<file path="config.mk">
export PLATFORM = ihp-sg13g2
export DESIGN_NAME = poly_sweep_ctrl_flat
export DESIGN_NICKNAME = d
export VERILOG_FILES = /design/src/rtl/poly_sweep_ctrl_pkg.sv /design/src/rtl/poly_sweep_ctrl_if.sv /design/src/rtl/poly_sweep_ctrl_stats.sv /design/src/rtl/poly_sweep_ctrl.sv /design/src/flat_wrapper.sv
export SDC_FILE = /design/constraint.sdc
export NUM_CORES = 1
export LEC_CHECK = 0
export BUFFER_PORTS_ARGS = -buffer_cell sg13g2_buf_2
export CORE_UTILIZATION = 52
export DETAILED_ROUTE_END_ITERATION = 12
export GPL_TIMING_DRIVEN = 0
export PLACE_DENSITY = 0.81
export SYNTH_ARGS = -nofsm -noshare
export SYNTH_HDL_FRONTEND = slang
export SYNTH_SLANG_ARGS = --single-unit
</file>
<file path="constraint.sdc">
create_clock -name clk -period 2 [get_ports clk]
set_clock_uncertainty 0.1 [all_clocks]
set_input_delay 0.2 -clock clk [delete_from_list [all_inputs] [get_ports clk]]
set_output_delay 0.2 -clock clk [all_outputs]
set_load 0.05 [all_outputs]
</file>
<file path="src/rtl/poly_sweep_ctrl_pkg.sv">
// Shared definitions for the quadratic sweep sequencer: state encoding and default sizes.
// Latency: n/a (declarations only).
// Backpressure: n/a.
package poly_sweep_ctrl_pkg;

    localparam int XW_DEF      = 8;
    localparam int YW_DEF      = 16;
    localparam int TIMEOUT_DEF = 64;

    typedef logic [2:0] state_t;

    localparam state_t ST_IDLE   = 3'd0;
    localparam state_t ST_ISSUE  = 3'd1;
    localparam state_t ST_WAIT   = 3'd2;
    localparam state_t ST_UPDATE = 3'd3;
    localparam state_t ST_DONE   = 3'd4;

endpackage

</file>
<file path="src/rtl/poly_sweep_ctrl_if.sv">
// Request/response link between the sweep sequencer and the Resolve evaluator.
// Latency: n/a (wires only).
// Backpressure: master raises inicio only while slave holds ready; valid is a one-cycle result strobe.
// Signals: inicio (request), x (signed operand), ready (evaluator idle), valid (result strobe), y (signed result).
interface poly_sweep_ctrl_if
    import poly_sweep_ctrl_pkg::*;
#(
    parameter int XW = XW_DEF,
    parameter int YW = YW_DEF
);
    logic                 inicio;
    logic signed [XW-1:0] x;
    logic                 ready;
    logic                 valid;
    logic signed [YW-1:0] y;

    modport master (output inicio, output x, input ready, input valid, input y);
    modport slave  (input inicio, input x, output ready, output valid, output y);
endinterface

</file>
<file path="src/rtl/poly_sweep_ctrl_stats.sv">
// Sweep statistics: running min/max with first-occurrence x, sample count and root events.
// Latency: results registered on the edge where load is high.
// Backpressure: none; one sample is absorbed per load pulse.
// Ports: clk/rst, clr (restart), load (new sample), y/x (sample), ymin/ymax/xmin/xmax,
//        n_amostras, raiz_cnt, raiz_x, raiz_ok.
module poly_stats
    import poly_sweep_ctrl_pkg::*;
#(
    parameter int XW = XW_DEF,
    parameter int YW = YW_DEF
) (
    input  logic                 clk,
    input  logic                 rst,
    input  logic                 clr,
    input  logic                 load,
    input  logic signed [YW-1:0] y,
    input  logic signed [XW-1:0] x,
    output logic signed [YW-1:0] ymin,
    output logic signed [YW-1:0] ymax,
    output logic signed [XW-1:0] xmin,
    output logic signed [XW-1:0] xmax,
    output logic        [XW:0]   n_amostras,
    output logic        [XW:0]   raiz_cnt,
    output logic signed [XW-1:0] raiz_x,
    output logic                 raiz_ok
);

    logic                 have_prev;
    logic signed [YW-1:0] y_prev;
    logic                 sign_flip;
    logic                 root_evt;

    // A crossing needs two nonzero neighbours of opposite sign; a zero
    // sample is itself the root, so it must not also count as a flip
    // on either side.
    always_comb begin
        sign_flip = have_prev && (y_prev != '0) && (y != '0) &&
                    (y_prev[YW-1] != y[YW-1]);
        root_evt  = (y == '0) || sign_flip;
    end

    always_ff @(posedge clk) begin
        if (rst || clr) begin
            ymin       <= '0;
            ymax       <= '0;
            xmin       <= '0;
            xmax       <= '0;
            n_amostras <= '0;
            raiz_cnt   <= '0;
            raiz_x     <= '0;
            raiz_ok    <= 1'b0;
            have_prev  <= 1'b0;
            y_prev     <= '0;
        end else if (load) begin
            n_amostras <= n_amostras + (XW+1)'(1);
            // Strict compares so a later tie keeps the earlier x.
            if (!have_prev || (y < ymin)) begin
                ymin <= y;
                xmin <= x;
            end
            if (!have_prev || (y > ymax)) begin
                ymax <= y;
                xmax <= x;
            end
            if (root_evt) begin
                raiz_cnt <= raiz_cnt + (XW+1)'(1);
                if (!raiz_ok) begin
                    raiz_x  <= x;
                    raiz_ok <= 1'b1;
                end
            end
            y_prev    <= y;
            have_prev <= 1'b1;
        end
    end

endmodule

</file>
<file path="src/rtl/poly_sweep_ctrl.sv">
// Sweeps signed x from x_ini to x_fim by passo, evaluating each point through Resolve and tracking stats.
// Latency: first request one cycle after start; 3 cycles per point plus Resolve latency; done one cycle after last update.
// Backpressure: a request waits in ISSUE until sol.ready; each point gives up after TIMEOUT cycles without sol.valid.
// Ports: clk/rst, start/x_ini/x_fim/passo (sweep setup), sol (master link to Resolve), busy/done,
//        ymin/ymax/xmin/xmax, n_amostras, raiz_cnt/raiz_x/raiz_ok, err_range/err_timeout.
module poly_sweep_ctrl
    import poly_sweep_ctrl_pkg::*;
#(
    parameter int XW      = XW_DEF,
    parameter int YW      = YW_DEF,
    parameter int TIMEOUT = TIMEOUT_DEF
) (
    input  logic                 clk,
    input  logic                 rst,
    input  logic                 start,
    input  logic signed [XW-1:0] x_ini,
    input  logic signed [XW-1:0] x_fim,
    input  logic        [XW-1:0] passo,
    poly_sweep_ctrl_if.master    sol,
    output logic                 busy,
    output logic                 done,
    output logic signed [YW-1:0] ymin,
    output logic signed [YW-1:0] ymax,
    output logic signed [XW-1:0] xmin,
    output logic signed [XW-1:0] xmax,
    output logic        [XW:0]   n_amostras,
    output logic        [XW:0]   raiz_cnt,
    output logic signed [XW-1:0] raiz_x,
    output logic                 raiz_ok,
    output logic                 err_range,
    output logic                 err_timeout
);

    localparam int TW = $clog2(TIMEOUT + 1);

    state_t               state;
    logic signed [XW-1:0] x_cur;
    logic signed [XW-1:0] x_fim_r;
    logic        [XW-1:0] passo_r;
    logic        [TW-1:0] to_cnt;
    logic signed [YW-1:0] y_lat;
    logic                 range_hold;

    logic                 issue_go;
    logic                 start_acc;
    logic                 stats_load;
    logic signed [XW+1:0] x_nxt;
    logic signed [XW+1:0] x_fim_ext;

    // Two guard bits keep x_cur + passo exact, so a step past the top of
    // the signed range ends the sweep instead of wrapping negative.
    always_comb begin
        issue_go   = (state == ST_ISSUE) && sol.ready;
        start_acc  = (state == ST_IDLE) && start && !range_hold;
        stats_load = (state == ST_UPDATE);
        x_nxt      = $signed({{2{x_cur[XW-1]}}, x_cur}) + $signed({2'b00, passo_r});
        x_fim_ext  = $signed({{2{x_fim_r[XW-1]}}, x_fim_r});
    end

    assign sol.inicio = issue_go;
    assign sol.x      = x_cur;
    assign busy       = (state == ST_ISSUE) || (state == ST_WAIT) || (state == ST_UPDATE);
    assign done       = (state == ST_DONE);

    always_ff @(posedge clk) begin
        if (rst) begin
            state       <= ST_IDLE;
            x_cur       <= '0;
            x_fim_r     <= '0;
            passo_r     <= '0;
            to_cnt      <= '0;
            y_lat       <= '0;
            range_hold  <= 1'b0;
            err_range   <= 1'b0;
            err_timeout <= 1'b0;
        end else begin
            case (state)
                ST_IDLE: begin
                    // A bad range is flagged at capture and reported one
                    // idle cycle later, so done lands two cycles after start
                    // and start stays blocked in between.
                    if (range_hold) begin
                        range_hold <= 1'b0;
                        state      <= ST_DONE;
                    end else if (start) begin
                        x_cur       <= x_ini;
                        x_fim_r     <= x_fim;
                        passo_r     <= (passo == '0) ? XW'(1) : passo;
                        err_range   <= 1'b0;
                        err_timeout <= 1'b0;
                        if (x_ini > x_fim) begin
                            err_range  <= 1'b1;
                            range_hold <= 1'b1;
                        end else begin
                            state <= ST_ISSUE;
                        end
                    end
                end
                ST_ISSUE: begin
                    if (issue_go) begin
                        to_cnt <= '0;
                        state  <= ST_WAIT;
                    end
                end
                ST_WAIT: begin
                    if (sol.valid) begin
                        y_lat <= sol.y;
                        state <= ST_UPDATE;
                    end else if (to_cnt == TW'(TIMEOUT - 1)) begin
                        err_timeout <= 1'b1;
                        state       <= ST_DONE;
                    end else begin
                        to_cnt <= to_cnt + TW'(1);
                    end
                end
                ST_UPDATE: begin
                    if (x_nxt > x_fim_ext) begin
                        state <= ST_DONE;
                    end else begin
                        x_cur <= x_nxt[XW-1:0];
                        state <= ST_ISSUE;
                    end
                end
                ST_DONE: begin
                    state <= ST_IDLE;
                end
                default: begin
                    state <= ST_IDLE;
                end
            endcase
        end
    end

    poly_stats #(
        .XW (XW),
        .YW (YW)
    ) u_stats (
        .clk        (clk),
        .rst        (rst),
        .clr        (start_acc),
        .load       (stats_load),
        .y          (y_lat),
        .x          (x_cur),
        .ymin       (ymin),
        .ymax       (ymax),
        .xmin       (xmin),
        .xmax       (xmax),
        .n_amostras (n_amostras),
        .raiz_cnt   (raiz_cnt),
        .raiz_x     (raiz_x),
        .raiz_ok    (raiz_ok)
    );

endmodule
</file>
<file path="src/flat_wrapper.sv">
// flat-port wrapper written by rule: the top's interface ports become plain ports
module poly_sweep_ctrl_flat import poly_sweep_ctrl_pkg::*;
#(
    parameter int XW      = XW_DEF,
    parameter int YW      = YW_DEF,
    parameter int TIMEOUT = TIMEOUT_DEF
)
  (clk, rst, start, x_ini, x_fim, passo, busy, done, ymin, ymax, xmin, xmax, n_amostras, raiz_cnt, raiz_x, raiz_ok, err_range, err_timeout, sol_inicio, sol_x, sol_ready, sol_valid, sol_y);
  poly_sweep_ctrl_if #(.XW(XW), .YW(YW)) sol_i ();
  input  logic clk;
  input  logic rst;
  input  logic start;
  input  logic signed [XW-1:0] x_ini;
  input  logic signed [XW-1:0] x_fim;
  input  logic        [XW-1:0] passo;
  output logic busy;
  output logic done;
  output logic signed [YW-1:0] ymin;
  output logic signed [YW-1:0] ymax;
  output logic signed [XW-1:0] xmin;
  output logic signed [XW-1:0] xmax;
  output logic        [XW:0] n_amostras;
  output logic        [XW:0] raiz_cnt;
  output logic signed [XW-1:0] raiz_x;
  output logic raiz_ok;
  output logic err_range;
  output logic err_timeout;
  output wire logic [$bits(sol_i.inicio)-1:0] sol_inicio;
  output wire logic [$bits(sol_i.x)-1:0] sol_x;
  input wire logic [$bits(sol_i.ready)-1:0] sol_ready;
  input wire logic [$bits(sol_i.valid)-1:0] sol_valid;
  input wire logic [$bits(sol_i.y)-1:0] sol_y;
  assign sol_inicio = sol_i.inicio;
  assign sol_x = sol_i.x;
  assign sol_i.ready = sol_ready;
  assign sol_i.valid = sol_valid;
  assign sol_i.y = sol_y;
  poly_sweep_ctrl #(.XW(XW), .YW(YW), .TIMEOUT(TIMEOUT)) u_core (.clk(clk), .rst(rst), .start(start), .x_ini(x_ini), .x_fim(x_fim), .passo(passo), .sol(sol_i), .busy(busy), .done(done), .ymin(ymin), .ymax(ymax), .xmin(xmin), .xmax(xmax), .n_amostras(n_amostras), .raiz_cnt(raiz_cnt), .raiz_x(raiz_x), .raiz_ok(raiz_ok), .err_range(err_range), .err_timeout(err_timeout));
endmodule
</file>
==> impl_metrics.tcl, run 1 <==
set metrics [dict create \
    numPortBuffers 131 \
    crit_top_cell "buf_2" \
    synth_seq_cells 145 \
    r2r_cells 15 \
    syn_avg_cell_area_um2 15.87 \
    ctsRootBufferMaster "buf_8" \
    path_cells "a22oi_1, o21ai_1, buf_2, a21oi_2, buf_1, a221oi_1, xnor2_1, buf_2, or2_1, nand4_1, buf_2, a21o_2, buf_1, a221oi_1, nor3_1" \
    grt_max_degree 17 \
    wire_per_inst_um 25.36 \
    crit_cells 15 \
    initial_core_util 0.5362 \
    dpl_cell_area_mm2 0.01713 \
    layout_setup_ws_ns -0.08885 \
    timing.rr.start "u_core.passo_r[0]" \
    grt_pass1_wl_um 52040 \
    io_pins 133 \
    drive_gt1_frac 0.2053 \
    fanout_violations 1 \
    numClockSinks 145 \
    synth.area.mux_share 0.06606 \
    via_per_inst 5.724 \
    place_ws_ns -0.7710 \
    violations "fanout limit, setup timing" \
    worstMarginPinSlew_ns 0.2900 \
    grt-ovfl-total 0 \
    cpMaxStageDelayCell "dfrbpq_2" \
    drt_wl_total_um 35450 \
    syn_area_mm2 0.01456 \
    hold_viol_final 0 \
    path_delay_family "compound AO/OA/AOI/OAI gates" \
    start_kind "flop" \
    synth_comb_area_leader "simple AND/OR/NAND/NOR gates" \
    tapCellCount 0 \
    max_slew_margin 0.8843 \
    final_nets 1429 \
    path_clk_slew_ns 0.03 \
    crit_arrival_ns 2.23 \
    max_stage_delay_ns 0.21 \
    yosys.area_share.simple 0.2290 \
    final_area_mm2 0.02036 \
    synth_cells 917 \
    p_per_area_mw_per_mm2 453.0 \
    diodes 0 \
    syn_to_final_growth_pct 39.84 \
    layout.cells.non_filler 1398 \
    reg2reg_to "u_core.sol.x[7]" \
    yosysWarnings 1 \
    layout_commonest_cell "buf_2" \
    clockBufferDepth 3 \
    nFillCells 1147 \
    core_area_mm2 0.02715 \
    vias 8002 \
    crit_buf_inv 5 \
    fin_crit_ns 2.089 \
    antenna_found_initial 0 \
    maxCapViolCount 0 \
    final_util 0.7497 \
    grt_pass1_vias 7529 \
    die_h_um 202.3 \
    metal4WireLength_um 2425 \
    setup_tns_ns -0.6170 \
    gr-usage-all-layers 0.1094 \
    drtPass1Iterations 5 \
    wl_metal2_um 18350 \
    final_cell_mix "buf_2 (156), tiehi (145), nand2_1 (135), dfrbpq_1 (130), buf_1 (129)" \
    crit_fanout 5 \
    hold_ws_ns 0.04284 \
    worstSkewPairLatency_ns 0.37 \
    max_freq_mhz 478.7 \
    status "complete, but fails checks" \
    htreeDepth 5 \
    synth-xor-area-share 0.03789 \
    hold_path_class "input pin to flop" \
    wl_metal3_um 14600 \
    finalMaxSlewViolations 0 \
    period_share 1.044 \
    critPathCapture "u_core.sol.x[7]" \
    synth-seq-area-share 0.4880 \
    required_ns 2.14 \
    hpwlAfterDp_um 25030 \
    gp_congestion 0.5332 \
    numCtsBuffers 49 \
    reg2reg_setup_slack_ns -0.09 \
    rsz0062_at_grt "yes" \
    dp.cells 1237 \
    yosysUniqueCellTypes 34 \
    hold_start "rst" \
    endpoint_kind "flop" \
    initialDrtViolationCount 621 \
    setup_viol 20 \
    p_leak_nw 586.8 \
    finalPower_mw 9.221 \
    dieArea_mm2 0.04093 \
    ant_nets 0 \
    synth_compound_area_frac 0.1166 \
    startpoint "u_core.passo_r[0]" \
    die_x_um 202.3 \
    crit_type "flop to flop" \
    row_count 43 \
    cts_tree "done" \
    drcViolationCount 0 \
    vdd_drop_max_mv 21.14 \
]
-- flip-flops by register name (all words and copies together), names as in the netlist --
register	cells
u_core.err_range	1
u_core.err_timeout	1
u_core.passo_r	8
u_core.range_hold	1
u_core.sol.x	8
u_core.state	3
u_core.to_cnt	7
u_core.u_stats.have_prev	1
u_core.u_stats.n_amostras	9
u_core.u_stats.raiz_cnt	9
u_core.u_stats.raiz_ok	1
u_core.u_stats.raiz_x	8
u_core.u_stats.xmax	8
u_core.u_stats.xmin	8
u_core.u_stats.y_prev	16
u_core.u_stats.ymax	16
u_core.u_stats.ymin	16
u_core.x_fim_r	8
u_core.y_lat	16
-- worst min-delay path by stage --
stage	slack, ns	cells past startpoint	to
3_3_place_gp	0.16	2	u_core.to_cnt[6]
4_1_cts	0.02	4	u_core.sol.x[2]
6_report	0.04	4	u_core.state[1]
5_1_grt	0.02	4	u_core.sol.x[2]
3_5_place_dp	0.18	2	u_core.to_cnt[6]
2_1_floorplan	0.15	2	u_core.to_cnt[6]
-- cell usage after synthesis --
library cell	number	area, um^2
nor4_1	13	141.5
xnor2_1	24	348.4
a221oi_1	16	232.2
or4_1	3	43.55
nor3_1	14	127.0
nor4_2	1	21.77
nor2_1	68	493.5
and2_1	53	480.8
nand3b_1	7	88.91
buf_4	4	58.06
o21ai_1	47	426.4
buf_8	1	23.59
buf_16	2	90.72
and3_1	3	38.10
dfrbpq_1	145	7103
a21oi_1	91	825.6
inv_1	40	217.7
nand2_1	136	987.0
a21oi_2	3	43.55
or2_1	12	108.9
nor2b_1	31	281.2
a22oi_1	11	119.3
xor2_1	14	203.2
nand3_1	13	117.9
nand2b_1	27	244.9
a21o_1	4	50.80
buf_2	18	163.3
nor2_2	2	21.77
buf_1	48	348.4
or3_1	1	12.70
mux2_1	53	961.6
tiehi	1	7.258
and4_1	1	14.52
nand4_1	10	108.9
-- per-layer routing --
layer / vias to the layer above / share of wire / GRT usage
Metal3: 398 / 0.41 / 0.1667
Metal4: 8 / 0.068 / 0.006473
Metal1: 3981 / - / -
Metal5: - / 0.0021 / 0
Metal2: 3615 / 0.52 / 0.2776
-- area by class of cell --
class,count,area (um^2),area share
sequential,145,7131,0.3503
multi-input combinational,658,6704,0.3294
timing repair buffer,287,3057,0.1502
clock buffer,50,1511,0.07425
tie,145,1052,0.05170
buffer,58,593.3,0.02915
inverter,40,225.0,0.01105
clock inverter,15,81.65,0.004011
-- worst reg2reg max path: stages (launching register included) --
cell and delay (ns):
dfrbpq_2 0.21, a22oi_1 0.10, o21ai_1 0.10, buf_2 0.13, a21oi_2 0.09, buf_1 0.08
a221oi_1 0.17, xnor2_1 0.13, buf_2 0.11, or2_1 0.07, nand4_1 0.11, buf_2 0.11
a21o_2 0.18, buf_1 0.08, a221oi_1 0.13, nor3_1 0.06
-- repair_timing --
item,CTS,global route
setup endpoints to repair,58,86
resized for setup,58,64
pin swaps,29,39
setup buffers,33,45
hold buffers,36,0
endpoints found under the hold margin,36,0
-- power by group --
group | switching, mW | internal [mW]
logic | 0.933 | 0.651
registers | 0.0660 | 4.12
clock network | 1.05 | 2.40
-- cell families (layout without fill, tap and decap cells) --
kind of cell | count (synthesis) | after routing
simple gates | 395 | 395
compound gates | 172 | 172
flops | 145 | 145
buf+inv | 113 | 450
mux | 53 | 53
xor+xnor | 38 | 38
other cells | 1 | 145
Power figures use the tool's default switching activity.
==> run 2: changes to the inputs <==
Settings changed: GPL_TIMING_DRIVEN 0 to 1.
==> run 2 against run 1 <==
The flow still finishes with violations (fanout limit, setup timing). First-iteration DRC count down 29%. Via count decreased by 8.1%. Final area shrank 4.7%. Non-clock buffer count down 60. Maximum frequency is 3.6% higher. Sequential power about the same.
==> impl_metrics.tcl, run 2 (synthesized netlist as in run 1, its figures left out) <==
set metrics [dict create \
    drcViolationCount 0 \
    clockBufferDepth 3 \
    hpwlAfterDp_um 23010 \
    path_delay_family "compound AO/OA/AOI/OAI gates" \
    metal4WireLength_um 1640 \
    worstMarginPinSlew_ns 0.3120 \
    ant_nets 0 \
    grt_pass1_vias 7256 \
    final_nets 1369 \
    die_x_um 202.3 \
    dieArea_mm2 0.04093 \
    cts_tree "done" \
    diodes 0 \
    p_per_area_mw_per_mm2 462.1 \
    cpMaxStageDelayCell "a221oi_1" \
    finalMaxSlewViolations 0 \
    final_cell_mix "tiehi (145), dfrbpq_1 (141), buf_2 (140), nand2_1 (136), buf_1 (99)" \
    gr-usage-all-layers 0.1004 \
    start_kind "flop" \
    p_leak_nw 622.4 \
    gp_congestion 0.5380 \
    crit_arrival_ns 2.16 \
    setup_viol 4 \
    nFillCells 1219 \
    drtPass1Iterations 5 \
    vdd_drop_max_mv 7.109 \
    p_clk_frac 0.384 \
    numCtsBuffers 49 \
    crit_fanout 3 \
    swShare 0.2159 \
    tapCellCount 0 \
    setup_tns_ns -0.03758 \
    path_clk_slew_ns 0.03 \
    reg2reg_setup_slack_ns -0.02 \
    row_count 43 \
    numPortBuffers 132 \
    pwr-share-seq 0.470 \
    crit_buf_inv 2 \
    hold_path_class "input pin to flop" \
    status "complete, but fails checks" \
    grt-ovfl-total 0 \
    required_ns 2.14 \
    crit_type "flop to flop" \
    p_int_mw 7.030 \
    max_slew_margin 0.8756 \
    fanout_violations 1 \
    wl_metal3_um 12980 \
    initial_core_util 0.5362 \
    wl_metal2_um 16840 \
    drt_wl_total_um 31470 \
    final_area_mm2 0.01940 \
    place_ws_ns -0.002595 \
    core_area_mm2 0.02715 \
    grt_max_degree 17 \
    syn_to_final_growth_pct 33.28 \
    p_switching_mw 1.936 \
    vias 7357 \
    die_h_um 202.3 \
    worstSkewPairLatency_ns 0.37 \
    hold_viol_final 0 \
    wire_per_inst_um 23.52 \
    grt_pass1_wl_um 48650 \
    layout_setup_ws_ns -0.01532 \
    fin_crit_ns 2.015 \
    htreeDepth 5 \
    endpoint_kind "flop" \
    path_cells "a22oi_1, o21ai_1, buf_2, nand2_1, a221oi_1, buf_1, xnor2_1, a221oi_1, a21oi_2, nor2_2, mux2_1" \
    finalPower_mw 8.966 \
    crit_top_cell "a221oi_1" \
    rsz0062_at_grt "yes" \
    period_share 1.008 \
    io_pins 133 \
    via_per_inst 5.499 \
    layout_commonest_cell "tiehi" \
    drive_gt1_frac 0.1674 \
    max_stage_delay_ns 0.26 \
    maxCapViolCount 0 \
    antenna_found_initial 0 \
    ctsRootBufferMaster "buf_8" \
    numClockSinks 145 \
    violations "fanout limit, setup timing" \
    final_util 0.7146 \
    initialDrtViolationCount 438 \
    comb_power_share 0.146 \
    dpl_cell_area_mm2 0.01695 \
    max_freq_mhz 496.2 \
]
## run 2: through the flow
| stage | instances | hold slack, ns |
|---|---|---|
| after global placement | 1222 | 0.1632 |
| after global routing | 1338 | 0.01992 |
| final | 1338 | 0.01738 |
| after floorplan | 1061 | 0.1531 |
| after CTS | 1326 | 0.004802 |
| after detailed placement | 1222 | 0.1841 |
## run 2: routing by layer
layer,vias up,share of wire,global-route usage
Metal4,4,0.052,0.003237
Metal1,3871,-,-
Metal3,272,0.41,0.1494
Metal5,-,0.00025,0
Metal2,3210,0.54,0.2622
## run 2: worst paths after layout
| kind | start | end | cells past startpoint |
|---|---|---|---|
| max | u_core.passo_r[0] | u_core.sol.x[3] | 11 |
| min | x_ini[2] | u_core.sol.x[2] | 4 |
| max reg2reg | u_core.passo_r[0] | u_core.sol.x[3] | 11 |
| min reg2reg | u_core.to_cnt[6] | u_core.to_cnt[6] | 2 |
## run 2: layout make-up
type	instances	area [um^2]	share of cell area
clock buffer	50	1511	0.07790
clock inverter	15	81.65	0.004208
inverter	40	223.2	0.01150
multi-input combinational	658	6606	0.3405
sequential	145	7111	0.3665
tie	145	1052	0.05424
timing repair buffer	285	2816	0.1451
## run 2: power by group through the flow
stage	Clock (mW)	Combinational [mW]	Sequential, mW
final	3.44	1.31	4.21
after global routing	3.61	1.45	4.23
after CTS	3.46	1.26	4.21
after detailed placement	0	1.20	4.24
after global placement	0	1.18	4.24
after floorplan	0	0.871	4.26
## run 2: tightest hold or removal path: stages
cell and delay [ns]:
buf_2 0.07, and2_1 0.07, a221oi_1 0.06, nor3_1 0.05
## run 2: timing repair
action	4_1_cts	5_1_grt
resized for setup	1	29
setup buffers	2	12
cloned	0	0
pin swaps	2	24
setup endpoints to repair	11	51
hold buffers	37	0
hold endpoints to repair	38	0
==> run 3: changes to the inputs <==
Settings changed: SETUP_SLACK_MARGIN set to 0.02.
==> run 3 against run 2 <==
The run ends with fanout limit unresolved. Final area increased by 0.18%. Clock-buffer cell count unchanged. Power about the same. Maximum frequency increased by 0.92%. Core utilization increased by 0.13 points. Hold slack about the same.
==> impl_metrics.tcl, run 3 (synthesized netlist as in run 1, its figures left out) <==
set metrics [dict create \
    numClockSinks 145 \
    die_h_um 202.3 \
    max_freq_mhz 500.7 \
    via_per_inst 5.467 \
    worstSkewPairLatency_ns 0.37 \
    numCtsBuffers 49 \
    violations "fanout limit" \
    r2r_cells 13 \
    drive_gt1_frac 0.1746 \
    reg2reg_to "u_core.sol.x[4]" \
    reg2reg_setup_slack_ns 0.003 \
    syn_to_final_growth_pct 33.52 \
    layout.cells.non_filler 1329 \
    max_stage_delay_ns 0.21 \
    crit_type "flop to flop" \
    crit_buf_inv 3 \
    final_nets 1360 \
    antenna_found_initial 0 \
    hold_viol_final 0 \
    clockBufferDepth 3 \
    crit_arrival_ns 2.14 \
    hold_ws_ns 0.01749 \
    drtPass1Iterations 4 \
    crit_fanout 5 \
    tapCellCount 0 \
    initial_core_util 0.5362 \
    path_delay_family "compound AO/OA/AOI/OAI gates" \
    grt_pass1_wl_um 46860 \
    fin_crit_ns 1.997 \
    layout_commonest_cell "tiehi" \
    nFillCells 1240 \
    rsz0062_at_grt "yes" \
    drcViolationCount 0 \
    p_leak_nw 624.8 \
    gp_congestion 0.5391 \
    final_util 0.7159 \
    hpwlAfterDp_um 22620 \
    gr-usage-all-layers 0.09698 \
    p_per_area_mw_per_mm2 461.1 \
    ant_nets 0 \
    drt_wl_total_um 30400 \
    row_count 43 \
    period_share 0.9985 \
    ctsRootBufferMaster "buf_8" \
    grt_pass1_vias 7162 \
    hold_end "u_core.sol.x[2]" \
    diodes 0 \
    max_slew_margin 0.8932 \
    die_x_um 202.3 \
    grt-ovfl-total 0 \
    wire_per_inst_um 22.87 \
    cpMaxStageDelayCell "a21o_2" \
    required_ns 2.14 \
    endpoint_kind "flop" \
    path_cells "a22oi_1, o21ai_1, buf_2, a21oi_2, a221oi_1, buf_2, mux2_1, and3_1, a221oi_1, a21o_2, buf_1, nand3_1, a21oi_1" \
    path_clk_slew_ns 0.03 \
    grt_max_degree 17 \
    dp.cells 1208 \
    hold_start "x_ini[2]" \
    timing.rr.start "u_core.passo_r[1]" \
    worstMarginPinSlew_ns 0.2679 \
    cts_tree "done" \
    finalPower_mw 8.962 \
    hold_path_class "input pin to flop" \
    finalMaxSlewViolations 0 \
    status "complete, but fails checks" \
    htreeDepth 5 \
    dieArea_mm2 0.04093 \
    setup_viol 0 \
    numPortBuffers 132 \
    fanout_violations 1 \
    start_kind "flop" \
    vias 7266 \
    io_pins 133 \
    whs_path_depth 4 \
    final_cell_mix "tiehi (145), buf_2 (142), nand2_1 (135), dfrbpq_1 (135), a21oi_1 (89)" \
    startpoint "u_core.passo_r[1]" \
    initialDrtViolationCount 434 \
    core_area_mm2 0.02715 \
    maxCapViolCount 0 \
    vdd_drop_max_mv 5.400 \
]
-- run 3: cell types whose count changed in the layout (fill, tap and decap cells not counted), sizes merged --
| cell | change |
|---|---|
| buf | -9 |
-- run 3: area by class of cell --
| cell class | count | area (um^2) | area share |
|---|---|---|---|
| clock inverters | 15 | 81.65 | 0.004201 |
| clock buffers | 50 | 1511 | 0.07776 |
| repair buffers | 276 | 2849 | 0.1466 |
| tie cells | 145 | 1052 | 0.05414 |
| flip-flops and latches | 145 | 7122 | 0.3664 |
| inverters | 40 | 221.4 | 0.01139 |
| multi-input cells | 658 | 6599 | 0.3395 |
-- run 3: worst max-delay path by stage --
stage / to / cells past startpoint
after floorplan: u_core.sol.x[0] / 13
after global placement: u_core.sol.x[0] / 10
after detailed placement: u_core.sol.x[0] / 10
after CTS: u_core.state[2] / 11
after global routing: u_core.state[2] / 12
final: u_core.sol.x[4] / 13
-- run 3: what timing repair did --
item,4_1_cts,5_1_grt
hold endpoints to repair,38,0
setup endpoints to repair,26,53
gates resized for setup,4,35
setup buffers,8,12
pin swaps,9,24
hold buffers,37,0
-- run 3: per-stage QoR --
stage	setup WS (ns)	TNS (ns)	instance area, um^2
CTS	0.02585	0	19130
global route	-0.1234	-2.198	19440
detailed placement	-0.05794	-0.2189	16860
floorplan	-0.1489	-0.9265	15620
finish	0.002956	0	19440
global placement	-0.0008910	-0.0008910	16860
-- run 3: worst min-delay path: cells and delay by family --
family | cells | cell delay (ns)
AND/OR/NAND/NOR | 2 | 0.11
AO/OA/AOI/OAI | 1 | 0.06
buffers and inverters | 1 | 0.07
-- run 3: power by group --
| part | internal, mW | total (mW) | switching (mW) |
|---|---|---|---|
| registers | 4.12 | 4.21 | 0.0961 |
| logic | 0.523 | 1.32 | 0.793 |
| clock network | 2.40 | 3.43 | 1.03 |
| total | 7.04 | 8.96 | 1.92 |
-- run 3: metal layers --
| layer | vias to the layer above | global-route usage | routed length [um] |
|---|---|---|---|
| Metal1 | 3852 | - | - |
| Metal3 | 212 | 0.1506 | 12930 |
| Metal4 | 0 | 0.004100 | 1262 |
| Metal5 | - | 0 | 0 |
| Metal2 | 3202 | 0.2439 | 16210 |
